`config.mk`:
```
export PLATFORM = asap7
export DESIGN_NAME = serial_add_ctrl
export DESIGN_NICKNAME = d
export VERILOG_FILES = /design/src/rtl/serial_add_pkg.sv /design/src/rtl/serial_add_ctrl_full_adder.sv /design/src/rtl/serial_add_ctrl.sv
export SDC_FILE = /design/constraint.sdc
export NUM_CORES = 1
export LEC_CHECK = 0
export BUFFER_PORTS_ARGS = -buffer_cell BUFx4_ASAP7_75t_R
export CORE_MARGIN = 1
export CORE_UTILIZATION = 45
export CORNER = TC
export CTS_CLUSTER_SIZE = 16
export DETAILED_ROUTE_END_ITERATION = 10
export PLACE_DENSITY = 0.68
export SLEW_MARGIN = 10
export SYNTH_ARGS = -nofsm -noshare
export SYNTH_HDL_FRONTEND = slang
export SYNTH_HIERARCHICAL = 1
export SYNTH_MINIMUM_KEEP_SIZE = 0
export SYNTH_SLANG_ARGS = --single-unit
```
`constraint.sdc`:
```
# times in ps, capacitances in fF
create_clock -name clk -period 240 [get_ports clk]
set_input_delay 24 -clock clk [delete_from_list [all_inputs] [get_ports clk]]
set_output_delay 24 -clock clk [all_outputs]
set_load 2 [all_outputs]
```
`src/rtl/serial_add_pkg.sv`:
```
`default_nettype none
// ============================================================================
// Module   : serial_add_pkg
// Purpose  : Shared state encodings and default width for the serial adder.
// Revision : 1.0 - initial release
// ============================================================================
package serial_add_pkg;

   localparam int SERIAL_ADD_WIDTH = 8;

   typedef enum logic [1:0] {
      ST_IDLE = 2'd0,
      ST_RUN  = 2'd1,
      ST_DONE = 2'd2
   } state_e;

endpackage : serial_add_pkg
`default_nettype wire

```
`src/rtl/serial_add_ctrl_full_adder.sv`:
```
`default_nettype none
// ============================================================================
// Module   : serial_add_ctrl_full_adder
// Purpose  : One-bit full adder, the time-shared datapath of the serial adder.
// Revision : 1.0 - initial release
// ============================================================================
module serial_add_ctrl_full_adder (
   input  logic a,
   input  logic b,
   input  logic ci,
   output logic s,
   output logic co
);

   assign s  = a ^ b ^ ci;
   assign co = (a & b) | (a & ci) | (b & ci);

endmodule : serial_add_ctrl_full_adder
`default_nettype wire

```
`src/rtl/serial_add_ctrl.sv`:
```
`default_nettype none
// ============================================================================
// Module   : serial_add_ctrl
// Purpose  : Bit-serial adder controller, LSB first, one bit per clock.
//            Optional subtract mode enabled by macro SERIAL_ADD_SUB_EN.
// Revision : 1.0 - initial release
// ============================================================================
module serial_add_ctrl
   import serial_add_pkg::*;
#(
   parameter int WIDTH = SERIAL_ADD_WIDTH
) (
   input  logic             clk,
   input  logic             rst,
   input  logic             start,
   input  logic [WIDTH-1:0] a,
   input  logic [WIDTH-1:0] b,
   input  logic             cin,
`ifdef SERIAL_ADD_SUB_EN
   input  logic             sub,
`endif
   output logic             busy,
   output logic             done,
   output logic [WIDTH-1:0] sum,
   output logic             cout
);

   localparam int               CNT_W      = $clog2(WIDTH + 1);
   localparam logic [CNT_W-1:0] c_last_bit = CNT_W'(WIDTH - 1);

   state_e           state_q, state_d;
   logic [WIDTH-1:0] sa_q, sa_d;
   logic [WIDTH-1:0] sb_q, sb_d;
   logic [WIDTH-1:0] res_q, res_d;
   logic [CNT_W-1:0] cnt_q, cnt_d;
   logic             carry_q, carry_d;
   logic             cout_q, cout_d;

   logic [WIDTH-1:0] w_load_b;
   logic             w_load_c;
   logic             w_fa_sum;
   logic             w_fa_cout;

`ifdef SERIAL_ADD_SUB_EN
   // a - b computed as a + ~b + 1; cout=1 then means no borrow
   assign w_load_b = sub ? ~b : b;
   assign w_load_c = sub ? 1'b1 : cin;
`else
   assign w_load_b = b;
   assign w_load_c = cin;
`endif

   serial_add_ctrl_full_adder u_fa (
      .a  (sa_q[0]),
      .b  (sb_q[0]),
      .ci (carry_q),
      .s  (w_fa_sum),
      .co (w_fa_cout)
   );

   always_ff @(posedge clk or posedge rst) begin
      if (rst) begin
         state_q <= ST_IDLE;
         sa_q    <= '0;
         sb_q    <= '0;
         res_q   <= '0;
         cnt_q   <= '0;
         carry_q <= 1'b0;
         cout_q  <= 1'b0;
      end else begin
         state_q <= state_d;
         sa_q    <= sa_d;
         sb_q    <= sb_d;
         res_q   <= res_d;
         cnt_q   <= cnt_d;
         carry_q <= carry_d;
         cout_q  <= cout_d;
      end
   end

   always_comb begin
      state_d = state_q;
      sa_d    = sa_q;
      sb_d    = sb_q;
      res_d   = res_q;
      cnt_d   = cnt_q;
      carry_d = carry_q;
      cout_d  = cout_q;

      case (state_q)
         ST_IDLE: begin
            if (start) begin
               sa_d    = a;
               sb_d    = w_load_b;
               carry_d = w_load_c;
               cnt_d   = '0;
               state_d = ST_RUN;
            end
         end
         ST_RUN: begin
            res_d   = {w_fa_sum, res_q[WIDTH-1:1]};
            carry_d = w_fa_cout;
            sa_d    = sa_q >> 1;
            sb_d    = sb_q >> 1;
            cnt_d   = cnt_q + CNT_W'(1);
            if (cnt_q == c_last_bit) begin
               cout_d  = w_fa_cout;
               state_d = ST_DONE;
            end
         end
         ST_DONE: begin
            // A start seen here chains straight into the next operation,
            // giving one result every WIDTH+1 cycles with start held high.
            if (start) begin
               sa_d    = a;
               sb_d    = w_load_b;
               carry_d = w_load_c;
               cnt_d   = '0;
               state_d = ST_RUN;
            end else begin
               state_d = ST_IDLE;
            end
         end
         default: state_d = ST_IDLE;
      endcase
   end

   assign busy = (state_q != ST_IDLE);
   assign done = (state_q == ST_DONE);
   assign sum  = res_q;
   assign cout = cout_q;

endmodule : serial_add_ctrl
`default_nettype wire
```
## Word level (Yosys, flattened, before mapping)

Index checks and enable logic that the tools add are counted.

| word-level totals | value |
|---|---|
| flip-flop bits (word level) | 32 |
| input port bits | 20 |
| output and inout port bits | 11 |
| logic and storage cells | 40 |

| cells by class | value |
|---|---|
| $add $sub $neg | 1 |
| equality and inequality tests | 6 |
| mux-type cells | 12 |
| bitwise logic cells | 7 |
| reduce and logical (&&, ||, !) cells | 7 |

Operators by type and width:

| kind | count |
|---|---|
| $pmux 8 s2 | 2 |
| $mux 8 | 2 |
| $pmux 4 s2 | 1 |
| $pmux 2 s3 | 1 |
| $reduce_and 2->1 | 3 |
| $add 4x1->4 const B | 1 |
| $eq 4x3->1 const B | 1 |
| $mux 2 | 2 |
| $mux 4 | 1 |
| $ne 2x2->1 const B | 2 |
| $reduce_bool 2->1 | 2 |
| $and 1x1->1 | 3 |
| $eq 2x1->1 const B | 1 |
| $eq 2x2->1 const B | 1 |
| $logic_not 2->1 | 1 |
| $mux 1 | 2 |
| $ne 2x1->1 const B | 1 |
| $or 1x1->1 | 2 |
| $pmux 1 s2 | 1 |
| $reduce_or 2->1 | 1 |
| $xor 1x1->1 | 2 |

## Depth between registers and ports, before layout

| depth | value |
|---|---|
| depth in word-level cells | 4 |
| mapped depth | 5 |
| gate-level depth less buffers | 5 |

## Cells and area by module

Netlist, hierarchy kept.

Modules (own cells, without submodules):

| module | instances | cells each | area each (µm²) | sequential area each (µm²) |
|---|---|---|---|---|
| serial_add_ctrl | 1 | 148 | 22.818 | 12.131 |
| serial_add_ctrl_full_adder | 1 | 3 | 0.350 | 0.000 |

## Worst setup path before layout

No wires, ideal clock.

| timing path | value |
|---|---|
| path kind | register -> register |
| from | register state_q[0] |
| to | register sa_q[6] |
| library setup time | 20.5 ps |
| arrival | 192.1 ps |
| required time | 219.5 ps |
| setup slack | 27.3 ps |
| cell stages (with the launch flop) | 5 |
| path buffers | 1 |
| clock period less this slack | 212.7 ps |
| cell sequence | DFFASRHQNx1 -> INVx2 -> AND2x2 -> BUFx2 -> AO221x2 |

| on the way | value |
|---|---|
| longest elaborated chain between the ends | 4 |
| elaborated cells on any way between the ends | 8 |
| classes of those cells | eq/ne: 3; mux: 1; reduce/logical: 4 |

RTL lines:

| element | RTL line | text |
|---|---|---|
| start, declared | serial_add_ctrl.sv:31 | `state_e state_q, state_d;` |
| start signal, assigned | serial_add_ctrl.sv:71 | `state_q <= state_d;` |
| $eq 2x2->1 or $logic_not 2->1 (tied branches) | serial_add_ctrl.sv:90 | `case (state_q)` |
| $reduce_or 2->1 (no line) | n/a |  |
| $ne 2x1->1 (no line) or $reduce_bool 2->1 (tied branches) | n/a |  |
| $reduce_and 2->1 (no line) | n/a |  |
| end signal, assigned | serial_add_ctrl.sv:64 | `sa_q <= '0;` |
| end signal, assigned | serial_add_ctrl.sv:72 | `sa_q <= sa_d;` |
| end, declared | serial_add_ctrl.sv:32 | `logic [WIDTH-1:0] sa_q, sa_d;` |

Parallel ways exist; a longest one is shown, timed or not.
A chain may end at the register's enable or synchronous reset.

## Final worst setup path

| timing path | value |
|---|---|
| from | register state_q[1] |
| to | output done |

| on the way | value |
|---|---|
| longest elaborated chain between the ends | 1 |

RTL lines:

| element | RTL line | text |
|---|---|---|
| $eq 2x2->1 | serial_add_ctrl.sv:129 | `assign done = (state_q == ST_DONE);` |
| end, declared | serial_add_ctrl.sv:23 | `output logic done,` |

No other way between the ends.

==> impl_metrics.tcl <==
set metrics [dict create \
    avgViaCountPerCell 6.11 \
    timing.critical_path.to_type "output pin" \
    fin_skew_ps 4.63 \
    clkLatencyLatePin_ps 50 \
    placed_area_um2 28.7 \
    num-nets-final 240 \
    critical_path.slowest_cell "DFFASRHQNx1_ASAP7_75t_R" \
    critPathRequiredTime_ps 216 \
    clock-root-buffer "BUFx2_ASAP7_75t_R" \
    die_h_um 9.18 \
    final.setup.tns_ps 0 \
    path_cells "INVx2 -> BUFx4f -> AND2x2 -> BUFx4" \
    timing_max_transition_violations_final 0 \
    stage_delay_of_the_slowest_cell_on_the_critical_path_ps 69 \
    firstDrtPassIters 3 \
    vias_in_the_first_global_route 1535 \
    number_of_cells_on_the_worst_reg_to_reg_path 4 \
    cap_violations 0 \
    remaining_drc_errors 0 \
    bufs_on_longest_clock_path 2 \
    wl_um 437 \
    worstPathArrival_ps 207 \
    final_hold_viol_count 0 \
    final_util 0.595 \
    timing.final.ws_setup_ps 9.23 \
    postLayoutCellArea_um2 29.8 \
    ant_nets 0 \
    initial_utilization 0.463 \
    criticalPathCategory "flop to output pin" \
    n_fill_cell 273 \
    cpLargestDelayFamily "flip-flops" \
    dieArea_um2 84.2 \
    setup-violations-final 0 \
    finalCritPeriodShare 0.962 \
    path_max_fanout 10 \
    antenna_cells_inserted 0 \
    placement.setup.worst_slack_ps 13.8 \
    worst_slew_pin_slew_ps 114 \
    ys_seq_elements 32 \
    synth.yosys.seq_area_share 0.524 \
    detailroute.via_count 1662 \
    largest_net_degree_at_the_start_of_global_routing 23 \
    io-pin-count 31 \
    drtIter0Drc 58 \
    core_um2 50.0 \
    rows 26 \
    critPathBufInv 3 \
    synth.cell_area_um2 23.2 \
    grt_setup_unrepaired "false" \
    gpl.final_weighted_congestion 0.500 \
    post_synthesis_area_per_instance_um2 0.153 \
    globalRoute.totalOverflow 0 \
    hpwl_um 319 \
    cts_made_buffers 5 \
    die_x_um 9.18 \
    result_of_the_run "finished clean" \
    whs_ps 3.19 \
    max-vdd-ir-drop_mv 5.46 \
    tritoncts "done" \
    post_drt_wl_per_cell_um 1.61 \
    h-tree-depth 2 \
    grt_first_pass_wirelength_um 721 \
    yosys_warnings 33 \
    layout-area-overhead-vs-synth_pct 28.4 \
    placement.io_buffers 30 \
    synthesis.instances 151 \
    min_path_type "primary input to async pin" \
    static-leakage-power_uw 0.0191 \
    max_slew_margin 0.644 \
    start_kind "flop" \
    final_period_minus_worst_setup_slack_ps 231 \
    cts.sink_count 32 \
    clk_pin_slew_worst_paths_ps 28 \
    timing.fmax_mhz 4330 \
    ys_types 26 \
    grt_util_all_layers 0.0669 \
    pwr_dens_nw_per_um2 27300 \
    timing.critical_path.depth 4 \
    layout-drive-gt1-share 0.355 \
]
## metrics by stage
step | total power (µW) | cells
final | 812 | 272
after global routing | 843 | 272
after CTS | 815 | 270
after detailed placement | 717 | 260
after global placement | 709 | 260
after floorplan | 643 | 182
## cell type report
class / count / area, µm² / area share
clock buffers: 8 / 0.685 / 0.0230
inverters: 35 / 1.62 / 0.0544
multi-input cells: 73 / 8.41 / 0.283
flip-flops and latches: 32 / 12.1 / 0.408
well taps: 52 / 1.52 / 0.0510
tie cells: 32 / 1.40 / 0.0470
repair buffers: 40 / 3.99 / 0.134
## cells in the mapped netlist
cell type	instances	share of area
OA31x2_ASAP7_75t_R	1	0.0094
AO221x1_ASAP7_75t_R	8	0.050
AO21x1_ASAP7_75t_R	2	0.0076
NAND2x1_ASAP7_75t_R	2	0.0076
NAND2x2_ASAP7_75t_R	1	0.0063
INVx2_ASAP7_75t_R	2	0.0050
AND2x2_ASAP7_75t_R	3	0.011
OR3x1_ASAP7_75t_R	9	0.034
AND5x2_ASAP7_75t_R	1	0.013
INVx3_ASAP7_75t_R	2	0.0063
BUFx3_ASAP7_75t_R	1	0.0038
OA21x2_ASAP7_75t_R	11	0.048
DFFASRHQNx1_ASAP7_75t_R	32	0.52
AO221x2_ASAP7_75t_R	8	0.055
OAI21x1_ASAP7_75t_R	2	0.010
TIEHIx1_ASAP7_75t_R	1	0.0019
FAx1_ASAP7_75t_R	1	0.0088
INVx1_ASAP7_75t_R	31	0.059
OR5x1_ASAP7_75t_R	1	0.0050
AO31x2_ASAP7_75t_R	1	0.010
AND3x1_ASAP7_75t_R	18	0.068
BUFx6f_ASAP7_75t_R	3	0.019
BUFx2_ASAP7_75t_R	6	0.019
NOR2x1_ASAP7_75t_R	1	0.0038
AO32x1_ASAP7_75t_R	2	0.010
AND4x1_ASAP7_75t_R	1	0.0044
## logic make-up (layout without fill, tap and decap cells)
kind of cell             after synthesis  count (layout)  share of synthesized area
AO/OA/AOI/OAI                         35              35                      0.201
other                                  1              32                    0.00189
buffers and inverters                 45              83                      0.111
flip-flops                            32              32                      0.524
AND/OR/NAND/NOR                       37              37                      0.153
adder cells (fa/ha/maj)                1               1                    0.00881
## power by group
part | leakage (µW) | switching [µW] | internal [µW]
logic | 0.0128 | 210 | 217
clock network | 0.000716 | 51.0 | 43.1
registers | 0.00556 | 32.1 | 259
## layer usage
metal,track usage,vias to the layer above,wire length (µm)
M5,0.0290,0,24
M3,0.135,117,219
M2,0.139,901,150
M7,0,-,0
M1,-,616,-
M6,0,0,0
M4,0.0235,28,43
## repair_timing
action,4_1_cts,5_1_grt
setup buffers,2,0
pin swaps,0,0
setup endpoints to repair,2,1
hold buffers,0,2
gates resized for setup,0,1
endpoints found under the hold margin,0,2
## registers in the layout, summed over array words and instances (netlist names)
name and flops:
carry_q 1, cnt_q 4, sum 8, cout 1, state_q 2, sa_q 8, sb_q 8
## layout by cell type (no fill, tap or decap)
cell	count
OA31x2_ASAP7_75t_R	1
FAx1_ASAP7_75t_R	1
NAND2x1_ASAP7_75t_R	2
AO21x1_ASAP7_75t_R	2
BUFx4_ASAP7_75t_R	30
AND2x2_ASAP7_75t_R	3
OAI21x1_ASAP7_75t_R	2
INVx1_ASAP7_75t_R	31
DFFASRHQNx1_ASAP7_75t_R	32
BUFx3_ASAP7_75t_R	6
OA21x2_ASAP7_75t_R	11
BUFx2_ASAP7_75t_R	9
INVx2_ASAP7_75t_R	2
AND5x2_ASAP7_75t_R	1
AO221x1_ASAP7_75t_R	8
NAND2x2_ASAP7_75t_R	1
AND3x1_ASAP7_75t_R	18
BUFx6f_ASAP7_75t_R	1
INVx3_ASAP7_75t_R	2
AO32x1_ASAP7_75t_R	2
NOR2x1_ASAP7_75t_R	1
AO221x2_ASAP7_75t_R	8
OR5x1_ASAP7_75t_R	1
OR3x1_ASAP7_75t_R	9
TIEHIx1_ASAP7_75t_R	32
AO31x2_ASAP7_75t_R	1
BUFx4f_ASAP7_75t_R	1
BUFx8_ASAP7_75t_R	1
AND4x1_ASAP7_75t_R	1
## final timing paths
check | start | endpoint | slack, ps
max | state_q[1] | done | 9
min | rst | sum[0] | 3
max reg2reg | state_q[0] | sb_q[2] | 14
min reg2reg | sb_q[7] | sb_q[7] | 67
max in group asynchronous | rst | sa_q[7] | 163
min in group clk | a[0] | sa_q[0] | 13
Power figures use the tool's default switching activity.
